==> src/rtl/mdu_pkg.sv <==
// Shared encodings for the iterative multiply/divide unit: operation codes,
// controller states and the divide-by-zero quotient fill value.
package mdu_pkg;

    typedef enum logic [1:0] {
        MDU_MULT  = 2'd0,
        MDU_MULTU = 2'd1,
        MDU_DIV   = 2'd2,
        MDU_DIVU  = 2'd3
    } mdu_op_e;

    typedef enum logic [1:0] {
        IDLE = 2'd0,
        RUN  = 2'd1,
        FIX  = 2'd2
    } mdu_state_e;

    // Every quotient bit is set when dividing by zero; replicated to WIDTH.
    localparam logic DIV0_QUOT_FILL = 1'b1;

    function automatic logic op_is_signed(input mdu_op_e op);
        return (op == MDU_MULT) || (op == MDU_DIV);
    endfunction

    function automatic logic op_is_div(input mdu_op_e op);
        return (op == MDU_DIV) || (op == MDU_DIVU);
    endfunction

endpackage

==> src/rtl/mdu_negate.sv <==
// Combinational conditional two's-complement negate: val_o = neg_i ? -val_i : val_i.
module mdu_negate #(
    parameter int W = 32
) (
    input  logic         neg_i,
    input  logic [W-1:0] val_i,
    output logic [W-1:0] val_o
);

    localparam logic [W-1:0] ONE = {{(W-1){1'b0}}, 1'b1};

    always_comb begin
        val_o = val_i;
        if (neg_i) begin
            val_o = (~val_i) + ONE;
        end
    end

endmodule

==> src/rtl/mdu_iter.sv <==
// Iterative MULT/MULTU/DIV/DIVU unit with architectural HI/LO registers.
// One shift-add or restoring-subtract step per cycle; WIDTH+1 cycles per op.
module mdu_iter
    import mdu_pkg::*;
#(
    parameter int WIDTH = 32
) (
    input  logic             clk,
    input  logic             rst,
    input  logic             ena,
    input  logic             start,
    input  logic [1:0]       op,
    input  logic [WIDTH-1:0] a,
    input  logic [WIDTH-1:0] b,
    input  logic             hi_we,
    input  logic             lo_we,
    input  logic [WIDTH-1:0] wdata,
    output logic             busy,
    output logic             done,
    output logic [WIDTH-1:0] hi,
    output logic [WIDTH-1:0] lo
);

    localparam int CNT_W = $clog2(WIDTH + 1);
    localparam logic [CNT_W-1:0] CNT_LAST = CNT_W'(WIDTH - 1);
    localparam logic [CNT_W-1:0] CNT_ONE  = {{(CNT_W-1){1'b0}}, 1'b1};

    mdu_state_e           state_q, state_d;
    mdu_op_e              op_q, op_d;
    logic [CNT_W-1:0]     cnt_q, cnt_d;
    logic [2*WIDTH-1:0]   acc_q, acc_d;
    logic [WIDTH-1:0]     dvs_q, dvs_d;
    logic                 neg_q, neg_d;
    logic                 rneg_q, rneg_d;
    logic                 div0_q, div0_d;
    logic [WIDTH-1:0]     hi_q, hi_d;
    logic [WIDTH-1:0]     lo_q, lo_d;
    logic                 done_q, done_d;

    mdu_op_e              op_in;
    logic                 a_neg, b_neg;
    logic [WIDTH-1:0]     abs_a, abs_b;
    logic [WIDTH:0]       mul_sum;
    logic [2*WIDTH-1:0]   mul_next;
    logic [WIDTH:0]       rem_sh;
    logic [WIDTH:0]       div_diff;
    logic                 div_ok;
    logic [2*WIDTH-1:0]   div_next;
    logic [2*WIDTH-1:0]   prod_fix;
    logic [WIDTH-1:0]     quot_fix;
    logic [WIDTH-1:0]     rem_fix;

    assign op_in = mdu_op_e'(op);
    assign a_neg = op_is_signed(op_in) & a[WIDTH-1];
    assign b_neg = op_is_signed(op_in) & b[WIDTH-1];

    mdu_negate #(.W(WIDTH)) u_abs_a (
        .neg_i (a_neg),
        .val_i (a),
        .val_o (abs_a)
    );

    mdu_negate #(.W(WIDTH)) u_abs_b (
        .neg_i (b_neg),
        .val_i (b),
        .val_o (abs_b)
    );

    // Multiply step: acc = {partial product, remaining multiplier bits}.
    assign mul_sum  = {1'b0, acc_q[2*WIDTH-1:WIDTH]}
                    + (acc_q[0] ? {1'b0, dvs_q} : '0);
    assign mul_next = {mul_sum, acc_q[WIDTH-1:1]};

    // Divide step: acc = {remainder, dividend/quotient}; bit WIDTH of the
    // trial difference is the borrow since the shifted remainder < 2*divisor.
    assign rem_sh   = acc_q[2*WIDTH-1:WIDTH-1];
    assign div_diff = rem_sh - {1'b0, dvs_q};
    assign div_ok   = ~div_diff[WIDTH];
    assign div_next = {(div_ok ? div_diff[WIDTH-1:0] : rem_sh[WIDTH-1:0]),
                       acc_q[WIDTH-2:0], div_ok};

    mdu_negate #(.W(2*WIDTH)) u_fix_prod (
        .neg_i (neg_q),
        .val_i (acc_q),
        .val_o (prod_fix)
    );

    mdu_negate #(.W(WIDTH)) u_fix_quot (
        .neg_i (neg_q),
        .val_i (acc_q[WIDTH-1:0]),
        .val_o (quot_fix)
    );

    mdu_negate #(.W(WIDTH)) u_fix_rem (
        .neg_i (rneg_q),
        .val_i (acc_q[2*WIDTH-1:WIDTH]),
        .val_o (rem_fix)
    );

    always_comb begin
        state_d = state_q;
        op_d    = op_q;
        cnt_d   = cnt_q;
        acc_d   = acc_q;
        dvs_d   = dvs_q;
        neg_d   = neg_q;
        rneg_d  = rneg_q;
        div0_d  = div0_q;
        hi_d    = hi_q;
        lo_d    = lo_q;
        done_d  = done_q;

        if (ena) begin
            done_d = 1'b0;
            case (state_q)
                IDLE: begin
                    if (start) begin
                        state_d = RUN;
                        op_d    = op_in;
                        cnt_d   = '0;
                        neg_d   = a_neg ^ b_neg;
                        rneg_d  = a_neg;
                        div0_d  = op_is_div(op_in) && (b == '0);
                        if (op_is_div(op_in)) begin
                            acc_d = {{WIDTH{1'b0}}, abs_a};
                            dvs_d = abs_b;
                        end else begin
                            acc_d = {{WIDTH{1'b0}}, abs_b};
                            dvs_d = abs_a;
                        end
                    end else begin
                        if (hi_we) begin
                            hi_d = wdata;
                        end
                        if (lo_we) begin
                            lo_d = wdata;
                        end
                    end
                end
                RUN: begin
                    acc_d = op_is_div(op_q) ? div_next : mul_next;
                    cnt_d = cnt_q + CNT_ONE;
                    if (cnt_q == CNT_LAST) begin
                        state_d = FIX;
                    end
                end
                FIX: begin
                    if (op_is_div(op_q)) begin
                        hi_d = rem_fix;
                        lo_d = div0_q ? {WIDTH{DIV0_QUOT_FILL}} : quot_fix;
                    end else begin
                        hi_d = prod_fix[2*WIDTH-1:WIDTH];
                        lo_d = prod_fix[WIDTH-1:0];
                    end
                    done_d  = 1'b1;
                    state_d = IDLE;
                end
                default: begin
                    state_d = IDLE;
                end
            endcase
        end
    end

    always_ff @(posedge clk or negedge rst) begin
        if (!rst) begin
            state_q <= IDLE;
            op_q    <= MDU_MULT;
            cnt_q   <= '0;
            acc_q   <= '0;
            dvs_q   <= '0;
            neg_q   <= 1'b0;
            rneg_q  <= 1'b0;
            div0_q  <= 1'b0;
            hi_q    <= '0;
            lo_q    <= '0;
            done_q  <= 1'b0;
        end else begin
            state_q <= state_d;
            op_q    <= op_d;
            cnt_q   <= cnt_d;
            acc_q   <= acc_d;
            dvs_q   <= dvs_d;
            neg_q   <= neg_d;
            rneg_q  <= rneg_d;
            div0_q  <= div0_d;
            hi_q    <= hi_d;
            lo_q    <= lo_d;
            done_q  <= done_d;
        end
    end

    assign busy = (state_q != IDLE);
    assign done = done_q;
    assign hi   = hi_q;
    assign lo   = lo_q;

endmodule

==> config.mk <==
export PLATFORM = ihp-sg13g2
export DESIGN_NAME = mdu_iter
export DESIGN_NICKNAME = d
export VERILOG_FILES = /design/src/rtl/mdu_pkg.sv /design/src/rtl/mdu_negate.sv /design/src/rtl/mdu_iter.sv
export SDC_FILE = /design/constraint.sdc
export NUM_CORES = 1
export LEC_CHECK = 0
export ABC_CLOCK_PERIOD_IN_PS = 3580
export BUFFER_PORTS_ARGS = -buffer_cell sg13g2_buf_4
export CAP_MARGIN = 0
export CORE_MARGIN = 20
export CORE_UTILIZATION = 56
export DETAILED_ROUTE_END_ITERATION = 12
export PLACE_DENSITY = 0.85
export SLEW_MARGIN = 40
export SYNTH_ARGS = -nofsm -noshare
export SYNTH_HDL_FRONTEND = slang
export SYNTH_SLANG_ARGS = --single-unit
==> constraint.sdc <==
create_clock -name clk -period 3.58 [get_ports clk]
set_clock_uncertainty 0.05 [all_clocks]
set_input_delay 0.716 -clock clk [delete_from_list [all_inputs] [get_ports clk]]
set_output_delay 0.716 -clock clk [all_outputs]
set_load 0.01 [all_outputs]
==> summary.md, run 1 <==
| Metric | Value |
|---|---|
| Post-Syn Area per Cell | ~13 um^2 |
| Crit. End Element | flip-flop |
| Number of global-route vias before repair | between 15k and 20k |
| Starting DRT DRC Count | roughly 1.7k |
| RSZ-0062 raised after global routing | no |
| # resized after CTS | 0 |
| Clk slew on worst S/H paths | 0.03 ns |
| Tmin final | about 3.2 ns |
| GRT Total Usage | 0.139 |
| WL Metal2 | roughly 36000 um |
| Max-Cap Viols | 0 |
| Crit start category | flip-flop |
| Crit path max-delay family | compound AO/OA/AOI/OAI gates |
| Tapcells | 0 |
| Static Leak | 1420 nW |
| Max_slew headroom | 0.786 |
| IO Pins | 170 |
| IO Port Bufs | 169 |
| Max Buffers Root-to-Sink | 3 |
| Drt pass-1 iters | 5 |
| Crit-path cells | buf_1, buf_1, buf_1, nand2_1, xnor2_1, nor3_1, and4_1, a221oi_1, o21ai_1, nand3_1, nand4_1, o21ai_1, o21ai_1, a21o_1, a221oi_1, o21ai_1 |
| Critical-path top delay cell | nand4_1 |
| Maximum fanout along the worst path | 8 |
| Final HPWL DP | between 60000 and 70000 um |
| CTS tree | built |
| Fin Hold WS | about 0.23 ns |
| Syn-to-layout area delta | 11.1% |
| Final worst path period share | 0.901 |
| Initial core utilization | 0.570 |
| Top_reg_cell synth | dfrbpq_1 |
| Slew at the pin with the worst max-slew slack | 0.537 ns |
| Via count | between 15k and 20k |
| Worst setup margin | about 0.35 ns |
| WP data arrival | between 3 and 4 ns |
| Per-cell routed wire length | between 30 and 40 um |
| Core area | roughly 52000 um^2 |
| Hold Path Class | reg -> reg |
| Hold Vio Cnt, Final | 0 |
| Full die area | 73200 um^2 |
| Final GP Congestion | 0.581 |
| Max Fclk | ~0.31 GHz |
| CP required | 3.79 ns |
| Fill cell instance count of the final layout | around 2.6k |
| Synth cell types | 35 |
| Fraction of layout cells with a size suffix above 1 | 0.0937 |
| Routed wire length | around 79000 um |
| Final layout net count | between 2k and 3k |
| Fin. max-slew vios | 0 |
| Residual DRC | 0 |
| Synth Net Count | approximately 2.5k |
| CTS buffer count | just under 50 |
| H-tree depth | 5 |
| Post-CTS Setup Inserts | 0 |
| Die width | approximately 270 um |
| Total gr overflow | 0 |
| Pwr dens | 399 nW/um^2 |
| Final setup TNS | 0 ns |
| Routed Metal3 length | ~33000 um |
| Max-fanout violation count | 1 |
| # placed instances | 2479 |
| Final setup fails | 0 |
| Non-Filler Instances | roughly 2.5k |
| Failing checks | fanout limit |
| Post-synthesis cell count | between 2k and 2.5k |
| Delay of the slowest critical-path stage | between 0.3 and 0.4 ns |
| Crit Path Category | reg -> reg |
| Avg Vias per Cell | 7.09 |
| Worst skew pair latency | approximately 0.38 ns |
| CTS hold repair buffers | 0 |
| Place WS | ~0.33 ns |
| Metal4 Wirelength | 8780 um |
| Clk sinks | between 150 and 200 |
| #FFs+latches synth | ~170 |
| Initial antenna violation count | 0 |
| Std cell rows | 60 |
| Buf+Inv Stages, Crit Path | 3 |
| Antenna diodes | 0 |
| Routed Antenna Nets | 0 |
| First-pass GRT wire length | 119000 um |
| Cell mode on critical path | o21ai_1 |
| Worst vdd ir | approximately 15000 uV |
| Synth Warn # | 1 |
| Status | complete, but fails checks |
| Mapped Area | just under 30000 um^2 |
| Sequential element share of the synthesized area | 0.285 |
| Cell at the root of the clock tree | buf_8 |
| Pin count of the biggest net entering global routing | 17 |
| Die height | between 200 and 300 um |
==> where the power goes <==
| part | switching (mW) | internal (mW) |
|---|---|---|
| registers | 0.650 | 3.80 |
| clock network | 0.689 | 1.34 |
| logic | 4.01 | 2.70 |
| total | 5.35 | 7.84 |
==> stage by stage <==
| step | power, mW | utilization | cell area, um^2 |
|---|---|---|---|
| after detailed placement | 11.0 | 0.604 | 31500 |
| after global placement | 10.7 | 0.604 | 31500 |
| after global routing | 13.9 | 0.634 | 33100 |
| after floorplan | 9.17 | - | 29700 |
| final | 13.2 | 0.634 | 33100 |
| after CTS | 13.0 | 0.634 | 33100 |
==> registers in the layout, indices dropped and copies added (netlist names) <==
| register | flops |
|---|---|
| cnt_q | 6 |
| div0_q | 1 |
| hi | 32 |
| acc_q | 64 |
| state_q | 2 |
| dvs_q | 32 |
| neg_q | 1 |
| lo | 32 |
| op_q | 1 |
| done | 1 |
| rneg_q | 1 |
==> path summary, 6_finish.rpt <==
check                                startpoint               endpoint  slack, ns  cells past startpoint
max                        acc_q[0]$_DFFE_PN0P_  acc_q[62]$_DFFE_PN0P_       0.35                     16
min                          hi[17]$_DFFE_PN0P_     hi[17]$_DFFE_PN0P_       0.23                      2
max reg2reg                acc_q[0]$_DFFE_PN0P_  acc_q[62]$_DFFE_PN0P_       0.35                     16
min reg2reg                  hi[17]$_DFFE_PN0P_     hi[17]$_DFFE_PN0P_       0.23                      2
max in group asynchronous                   rst  dvs_q[11]$_DFFE_PN0P_       2.06                      5
min in group asynchronous                   rst  acc_q[24]$_DFFE_PN0P_       0.52                      1
==> layout make-up <==
class	count	area, um^2	area share
multi-input cells	1780	18200	0.549
flip-flops and latches	173	8480	0.256
repair buffers	415	4250	0.129
clock buffers	49	1500	0.0455
inverters	111	604	0.0183
clock inverters	13	70.8	0.00214
==> worst reg2reg max path: cells and delay by family, from the launching register on <==
| kind | cells | stage delay, ns |
|---|---|---|
| compound gates | 7 | 1.25 |
| xor+xnor | 1 | 0.15 |
| buf+inv | 3 | 0.61 |
| simple gates | 5 | 0.77 |
| flops | 1 | 0.28 |
==> cells in the final DEF, fill, tap and decap left out, types with 8 or more instances in the layout <==
master / synthesis / layout
nand3b_1: 14 / 14
a22oi_1: 59 / 59
nand4_1: 20 / 20
nor2b_1: 44 / 44
or2_1: 28 / 28
nand2b_1: 34 / 34
nor4_2: 8 / 8
a21oi_1: 224 / 224
buf_16: 0 / 16
buf_4: 24 / 170
dfrbpq_1: 173 / 173
inv_1: 111 / 124
xnor2_1: 162 / 162
and2_1: 33 / 33
nor4_1: 26 / 26
a221oi_1: 52 / 52
or4_1: 8 / 8
buf_8: 10 / 33
a21o_1: 57 / 57
nor2_1: 195 / 195
mux2_1: 57 / 57
nand2_1: 288 / 288
and3_1: 18 / 18
xor2_1: 81 / 81
or3_1: 11 / 11
o21ai_1: 254 / 254
buf_1: 214 / 242
nand3_1: 42 / 42
nor3_1: 52 / 52
==> cells by family (layout without fill, tap and decap cells) <==
family / after synthesis / count (layout) / synth area share
compound gates: 647 / 647 / 0.218
xor+xnor: 243 / 243 / 0.119
buf+inv: 400 / 588 / 0.105
flops: 173 / 173 / 0.285
mux: 57 / 57 / 0.0348
simple gates: 833 / 833 / 0.240
==> synthesized netlist by cell type (14+ instances only) <==
cell / instances / area share
xnor2_1: 162 / 0.079
a22oi_1: 59 / 0.022
xor2_1: 81 / 0.040
buf_2: 41 / 0.013
inv_1: 111 / 0.020
dfrbpq_1: 173 / 0.28
buf_1: 214 / 0.052
buf_4: 24 / 0.012
nand3_1: 42 / 0.013
nor2_1: 195 / 0.048
nor3_1: 52 / 0.016
nand4_1: 20 / 0.0073
or2_1: 28 / 0.0085
and2_1: 33 / 0.010
a221oi_1: 52 / 0.025
nand2b_1: 34 / 0.010
nor2b_1: 44 / 0.013
nor4_1: 26 / 0.0095
mux2_1: 57 / 0.035
and3_1: 18 / 0.0077
o21ai_1: 254 / 0.077
nand3b_1: 14 / 0.0060
a21oi_1: 224 / 0.068
nand2_1: 288 / 0.070
a21o_1: 57 / 0.024
==> per-layer routing <==
layer   track usage  up-vias  share of wire
Metal1            -     8409              -
Metal2        0.344     8287           0.46
Metal3        0.209     1267           0.42
Metal4       0.0156       47           0.11
Metal5      0.00132        -         0.0071
(Power assumes the default switching activity.)
==> inputs of run 2 (changes only) <==
- ABC_AREA: not set -> 1
- PLACE_DENSITY: 0.85 -> 0.86
==> run 2 against run 1 <==
Net effect: the run ends with fanout limit, setup timing unresolved; hold slack improved by 0.010 ns; critical path type unchanged; routed wire length shrank 3.6%; clock power about the same; final area shrank 1.0%; critical endpoint is now hi[18]$_DFFE_PN0P_; count of clock-buffer cells in the layout did not move; first-iteration DRC count grew 4.1%; via count grew 0.46%; worst setup slack lost 0.46 ns; sequential share of layout area rose by 0.30 points.
==> summary.md, run 2 <==
| Metric | Value |
|---|---|
| CP required | between 3 and 4 ns |
| GRT Total Usage | 0.143 |
| Routed wire length | 76000 um |
| Final worst path period share | 1.03 |
| Place WS | -0.303 ns |
| Die width | about 260 um |
| Failing checks | fanout limit, setup timing |
| Count leader, synth | nand2_1 |
| Max-Cap Viols | 0 |
| Synth Warn # | 1 |
| Drt pass-1 iters | 5 |
| Die height | 256 um |
| Post-Syn Area per Cell | 11.8 um^2 |
| Cell mode on critical path | nor2_2 |
| Worst skew pair latency | ~0.38 ns |
| CTS buffer count | slightly below 50 |
| Initial core utilization | 0.573 |
| WP data arrival | approximately 3.9 ns |
| Delay of the slowest critical-path stage | roughly 0.20 ns |
| Most frequent cells in the layout | buf_1 (420), nand2_1 (291), inv_1 (227), o21ai_1 (227), a21oi_1 (213) |
| IO Port Bufs | roughly 170 |
| Mapped Area | ~26000 um^2 |
| Largest Register | acc_q |
| Max Buffers Root-to-Sink | 3 |
| Synth Net Count | about 2.3k |
| Sequential element share of the synthesized area | 0.324 |
| Antenna diodes | 0 |
| Area share of the largest cell type after synthesis | 0.324 |
| Critical-path top delay cell | dfrbpq_2 |
| Residual DRC | 0 |
| FF-to-FF setup slack | -0.11 ns |
| #FFs+latches synth | 173 |
| Maximum fanout along the worst path | 5 |
| Final layout net count | approximately 2.8k |
| IO Pins | 170 |
| Status | complete, but fails checks |
| Crit Path Category | reg -> reg |
| Final HPWL DP | between 50000 and 60000 um |
| Tmin final | about 3.7 ns |
| Static Leak | ~1100 nW |
| RSZ-0062 raised after global routing | yes |
| Worst setup margin | -0.108 ns |
| Full die area | approximately 66000 um^2 |
| First-pass GRT wire length | roughly 110000 um |
| Largest cells by area after synthesis | dfrbpq_1 (32%), nand2_1 (9.3%), a21oi_1 (7.9%), o21ai_1 (7.9%), nor2_1 (6.0%) |
| Synth cell types | 35 |
| Avg Vias per Cell | about 6.6 |
| CTS tree | built |
| CTS hold repair buffers | 0 |
| Max_slew headroom | 0.789 |
| Std cell rows | 56 |
| Crit start category | flip-flop |
| Placed instance area | 29600 um^2 |
| Clk slew on worst S/H paths | ~0.030 ns |
| Pin count of the biggest net entering global routing | 17 |
| Tapcells | 0 |
| Top_reg_cell synth | dfrbpq_1 |
| Max Fclk | approximately 0.27 GHz |
| Final Util | 0.716 |
| Clk sinks | around 170 |
| Via count | 18.1k |
| Total gr overflow | 0 |
| Cell at the root of the clock tree | buf_8 |
| Fin. max-slew vios | 0 |
| Post-synthesis cell count | 2221 |
| Buf+Inv Stages, Crit Path | 8 |
| Crit. End Element | flip-flop |
| Pwr dens | ~390 nW/um^2 |
| Syn-to-layout area delta | 25.0% |
| Slew at the pin with the worst max-slew slack | 0.529 ns |
| Flip-flop count of the largest register after layout | 64 |
| Starting DRT DRC Count | around 1.8k |
| Post-synth top area cell | dfrbpq_1 |
| Fraction of layout cells with a size suffix above 1 | 0.161 |
| Final GP Congestion | 0.571 |
| Cell area after layout | around 33000 um^2 |
| Commonest cells in the netlist | nand2_1 (337), inv_1 (252), a21oi_1 (227), o21ai_1 (227), nor2_1 (216) |
| Worst vdd ir | about 8000 uV |
| Routed Antenna Nets | 0 |
| H-tree depth | 5 |
| Max-fanout violation count | 1 |
| Hold Path Class | reg -> reg |
| Core area | around 46000 um^2 |
| Crit path max-delay family | simple AND/OR/NAND/NOR gates |
| Final setup fails | 13 |
| Per-cell routed wire length | 27.9 um |
| Commonest non-fill, non-tap cell in the layout | buf_1 |
| Number of global-route vias before repair | approximately 16k |
| Initial antenna violation count | 0 |
| Hold Vio Cnt, Final | 0 |
-- run 2: cell types whose count changed after synthesis, moves of 22 or more --
cell and change:
inv_1 +141, nand3_1 +108, xnor2_1 -107, a22oi_1 +66, buf_1 -65, mux2_1 -57, a221oi_1 -51, nand2_1 +49
xor2_1 -43, buf_2 -38, a21o_1 -35, o21ai_1 -27, or2_1 -26, and2_1 -22
-- run 2: report_power, final --
| part | internal (mW) | switching (mW) | total [mW] |
|---|---|---|---|
| Clock | 1.34 | 0.660 | 2.00 |
| Combinational | 2.51 | 3.99 | 6.50 |
| Sequential | 3.77 | 0.609 | 4.38 |
-- run 2: area by class of cell --
type	count	area [um^2]
multi-input cells	1612	15100
fillers	2092	13000
flip-flops and latches	173	8490
repair buffers	613	5960
inverters	265	1600
clock buffers	49	1500
clock inverters	13	70.8
-- run 2: final timing paths --
check / to / cells after the start / startpoint
hold reg to reg: lo[0]$_DFFE_PN0P_ / 2 / lo[0]$_DFFE_PN0P_
max in group asynchronous: acc_q[59]$_DFFE_PN0P_ / 5 / rst
hold / removal: lo[0]$_DFFE_PN0P_ / 2 / lo[0]$_DFFE_PN0P_
setup / recovery: hi[18]$_DFFE_PN0P_ / 39 / acc_q[0]$_DFFE_PN0P_
setup reg to reg: hi[18]$_DFFE_PN0P_ / 39 / acc_q[0]$_DFFE_PN0P_
min in group asynchronous: acc_q[11]$_DFFE_PN0P_ / 2 / rst
-- run 2: logic make-up (layout without fill, tap and decap cells) --
family	count (synthesis)	in the layout	synth area share
compound gates	607	607	0.223
xor+xnor	93	93	0.0515
flops	173	173	0.324
simple gates	912	912	0.285
buf+inv	436	940	0.117
-- run 2: timing repair --
item / CTS / global route
setup endpoints to repair: 34 / 76
setup buffers: 3 / 117
endpoints found under the hold margin: 0 / 0
pin swaps: 2 / 62
gates resized for setup: 12 / 159
-- run 2: routing by layer --
| metal | up-vias | global-route usage | wire length [um] |
|---|---|---|---|
| Metal1 | 8464 | - | - |
| Metal5 | - | 0 | 378 |
| Metal2 | 8171 | 0.337 | 33200 |
| Metal4 | 58 | 0.0213 | 9820 |
| Metal3 | 1399 | 0.226 | 32600 |
-- run 2: worst min-delay path: cells and delay by family, from the launching register on --
family          cells  cell delay, ns
simple gates        1            0.04
flops               1            0.18
compound gates      1            0.04
-- run 2: through the flow --
step / setup TNS (ns) / hold slack, ns / total power, mW / instances
floorplan: -0.0186 / 0.218 / 8.05 / 2221
global placement: -0.885 / 0.233 / 9.85 / 2547
detailed placement: -5.30 / 0.236 / 10.1 / 2547
CTS: 0 / 0.246 / 12.2 / 2612
global route: -9.45 / 0.262 / 13.6 / 2725
finish: -0.727 / 0.244 / 12.9 / 2725
==> inputs of run 3 (changes only) <==
- PLACE_DENSITY: 0.86 -> 0.85
- SYNTH_HIERARCHICAL: not set -> 1
==> run 3 against run 2 <==
Net effect: register-to-register slack improved by 0.21 ns; first-iteration DRC count decreased by 3.1%; fmax increased by 6.0%; critical endpoint is now acc_q[49]$_DFFE_PN0P_; non-clock buffer count decreased by 161; critical path depth increased by 3; the run ends with fanout limit unresolved; synthesized cell count increased by 19%; final area increased by 9.6%.
==> summary.md, run 3 <==
| Metric | Value |
|---|---|
| Status | complete, but fails checks |
| Failing checks | fanout limit |
| Final setup TNS | 0 ns |
| Max Buffers Root-to-Sink | 3 |
| Most frequent cells in the layout | inv_1 (356), o21ai_1 (354), nand2_1 (344) |
| Starting DRT DRC Count | approximately 1.7k |
| Routed Metal3 length | ~38000 um |
| Worst skew pair latency | between 0.3 and 0.4 ns |
| Total gr overflow | 0 |
| Worst vdd ir | approximately 16000 uV |
| Crit Path Category | reg -> reg |
| Sequential cell area | 8480 um^2 |
| Clk slew on worst S/H paths | ~0.030 ns |
| CP required | around 3.8 ns |
| Post-synthesis cell count | around 2.7k |
| Initial antenna violation count | 0 |
| WL Metal2 | between 30000 and 40000 um |
| Cell mode on critical path | nand2_2 |
| Count leader, synth | o21ai_1 |
| Crit start category | flip-flop |
| Die width | approximately 280 um |
| Number of global-route vias before repair | 17.9k |
| Max-Cap Viols | 0 |
| Fraction of layout cells with a size suffix above 1 | 0.134 |
| Synth cell types | 37 |
| Maximum fanout along the worst path | 5 |
| First-pass GRT wire length | roughly 120000 um |
| Final layout net count | roughly 3.1k |
| Slew at the pin with the worst max-slew slack | about 0.54 ns |
| Fin. max-slew vios | 0 |
| Synth Warn # | 8 |
| Max-fanout violation count | 1 |
| Static Leak | about 1400 nW |
| H-tree depth | 5 |
| Per-cell routed wire length | 27.4 um |
| Std cell rows | 61 |
| Max_slew headroom | 0.787 |
| Largest Register | acc_q |
| Place WS | 0.133 ns |
| Area share of the largest cell type after synthesis | 0.271 |
| Sequential element share of the synthesized area | 0.271 |
| Final worst path period share | 0.972 |
| Crit path max-delay family | simple AND/OR/NAND/NOR gates |
| Crit. End Element | flip-flop |
| Tapcells | 0 |
| Post-synth top area cell | dfrbpq_1 |
| Pwr dens | slightly below 400 nW/um^2 |
| Tmin final | ~3.5 ns |
| CTS hold repair buffers | 0 |
| Delay of the slowest critical-path stage | roughly 0.22 ns |
| Clk sinks | between 150 and 200 |
| Commonest non-fill, non-tap cell in the layout | inv_1 |
| Routed Antenna Nets | 0 |
| Flip-flop count of the largest register after layout | 64 |
| Critical-path top delay cell | dfrbpq_2 |
| Largest cells by area after synthesis | dfrbpq_1 (27%), o21ai_1 (10%), xnor2_1 (8.5%), nand2_1 (8.0%), a21oi_1 (7.4%) |
| Cell at the root of the clock tree | buf_8 |
| #FFs+latches synth | around 170 |
| Drt pass-1 iters | 5 |
| Post-Syn Area per Cell | around 12 um^2 |
| Pin count of the biggest net entering global routing | 17 |
| Metal4 Wirelength | ~8200 um |
| Final HPWL DP | ~67000 um |
| Core area | 54500 um^2 |
| Final setup fails | 0 |
| WP data arrival | roughly 3.7 ns |
| Routed wire length | about 83000 um |
| Syn-to-layout area delta | 14.6% |
| RSZ-0062 raised after global routing | yes |
| GRT Total Usage | 0.136 |
| Initial core utilization | 0.575 |
| Buf+Inv Stages, Crit Path | 3 |
| Top_reg_cell synth | dfrbpq_1 |
| Die height | around 280 um |
| CTS tree | built |
| IO Port Bufs | approximately 170 |
| Final GP Congestion | 0.611 |
| Antenna diodes | 0 |
| Avg Vias per Cell | roughly 6.5 |
| Max Fclk | approximately 0.29 GHz |
| Fill cell instance count of the final layout | 2795 |
| Mapped Area | 31300 um^2 |
| Multi-input gate area | between 15000 and 20000 um^2 |
| Via count | 19.6k |
| Placed instance area | roughly 34000 um^2 |
| Commonest cells in the netlist | o21ai_1 (354), nand2_1 (346), inv_1 (344) |
| CTS buffer count | between 40 and 50 |
| Cell area after layout | ~36000 um^2 |
| Hold Path Class | reg -> reg |
| Full die area | between 70000 and 80000 um^2 |
| IO Pins | 170 |
| Worst setup margin | 0.100 ns |
| Hold Vio Cnt, Final | 0 |
| Residual DRC | 0 |
| Synth Net Count | about 2.8k |
-- run 3: final timing paths --
check / start / end / slack (ns) / cells after the start
worst max-delay path: acc_q[32]$_DFFE_PN0P_ / acc_q[49]$_DFFE_PN0P_ / 0.10 / 42
worst min-delay path: cnt_q[4]$_DFFE_PN0P_ / cnt_q[4]$_DFFE_PN0P_ / 0.25 / 2
worst max register to register: acc_q[32]$_DFFE_PN0P_ / acc_q[49]$_DFFE_PN0P_ / 0.10 / 42
worst min register to register: cnt_q[4]$_DFFE_PN0P_ / cnt_q[4]$_DFFE_PN0P_ / 0.25 / 2
max in group asynchronous: rst / lo[28]$_DFFE_PN0P_ / 2.08 / 4
min in group asynchronous: rst / hi[15]$_DFFE_PN0P_ / 0.55 / 1
-- run 3: metal layers --
layer   vias to the layer above  track usage  share of wire
Metal1                     9448            -              -
Metal3                     1181        0.220           0.45
Metal4                       28       0.0179           0.10
Metal5                        -            0         0.0023
Metal2                     8908        0.317           0.44
-- run 3: worst register-to-register path: cells and delay by family, from the launching register on --
family	cells	stage delay, ns
AND/OR/NAND/NOR	38	2.82
buffers and inverters	3	0.24
flip-flops	1	0.22
AO/OA/AOI/OAI	1	0.05
-- run 3: layout make-up --
class | instances | area share
clock inverters | 13 | 0.00197
repair buffers | 452 | 0.128
clock buffers | 49 | 0.0419
inverters | 376 | 0.0597
multi-input cells | 1948 | 0.532
flip-flops and latches | 173 | 0.236
-- run 3: cells by family (layout without fill, tap and decap cells) --
logic type | count (synthesis) | after routing | synth area share
xor+xnor | 200 | 200 | 0.0927
flops | 173 | 173 | 0.271
mux | 67 | 67 | 0.0389
compound gates | 639 | 639 | 0.188
simple gates | 1042 | 1042 | 0.290
buf+inv | 531 | 890 | 0.120
-- run 3: through the flow --
step	total power [mW]	std cells	util	hold WS, ns
finish	14.2	3011	0.659	0.252
global route	15.0	3011	0.659	0.261
CTS	13.8	2960	0.651	0.246
detailed placement	11.7	2898	0.622	0.237
global placement	11.4	2898	0.622	0.233
floorplan	9.70	2652	-	0.222
-- run 3: where the power goes --
group | switching, mW | internal (mW)
Clock | 0.683 | 1.34
Combinational | 4.53 | 3.20
Sequential | 0.644 | 3.81
Total | 5.86 | 8.35
-- run 3: timing repair --
item | CTS | global route
gates resized for setup | 0 | 25
setup buffers | 0 | 52
endpoints found under the setup margin | 0 | 44
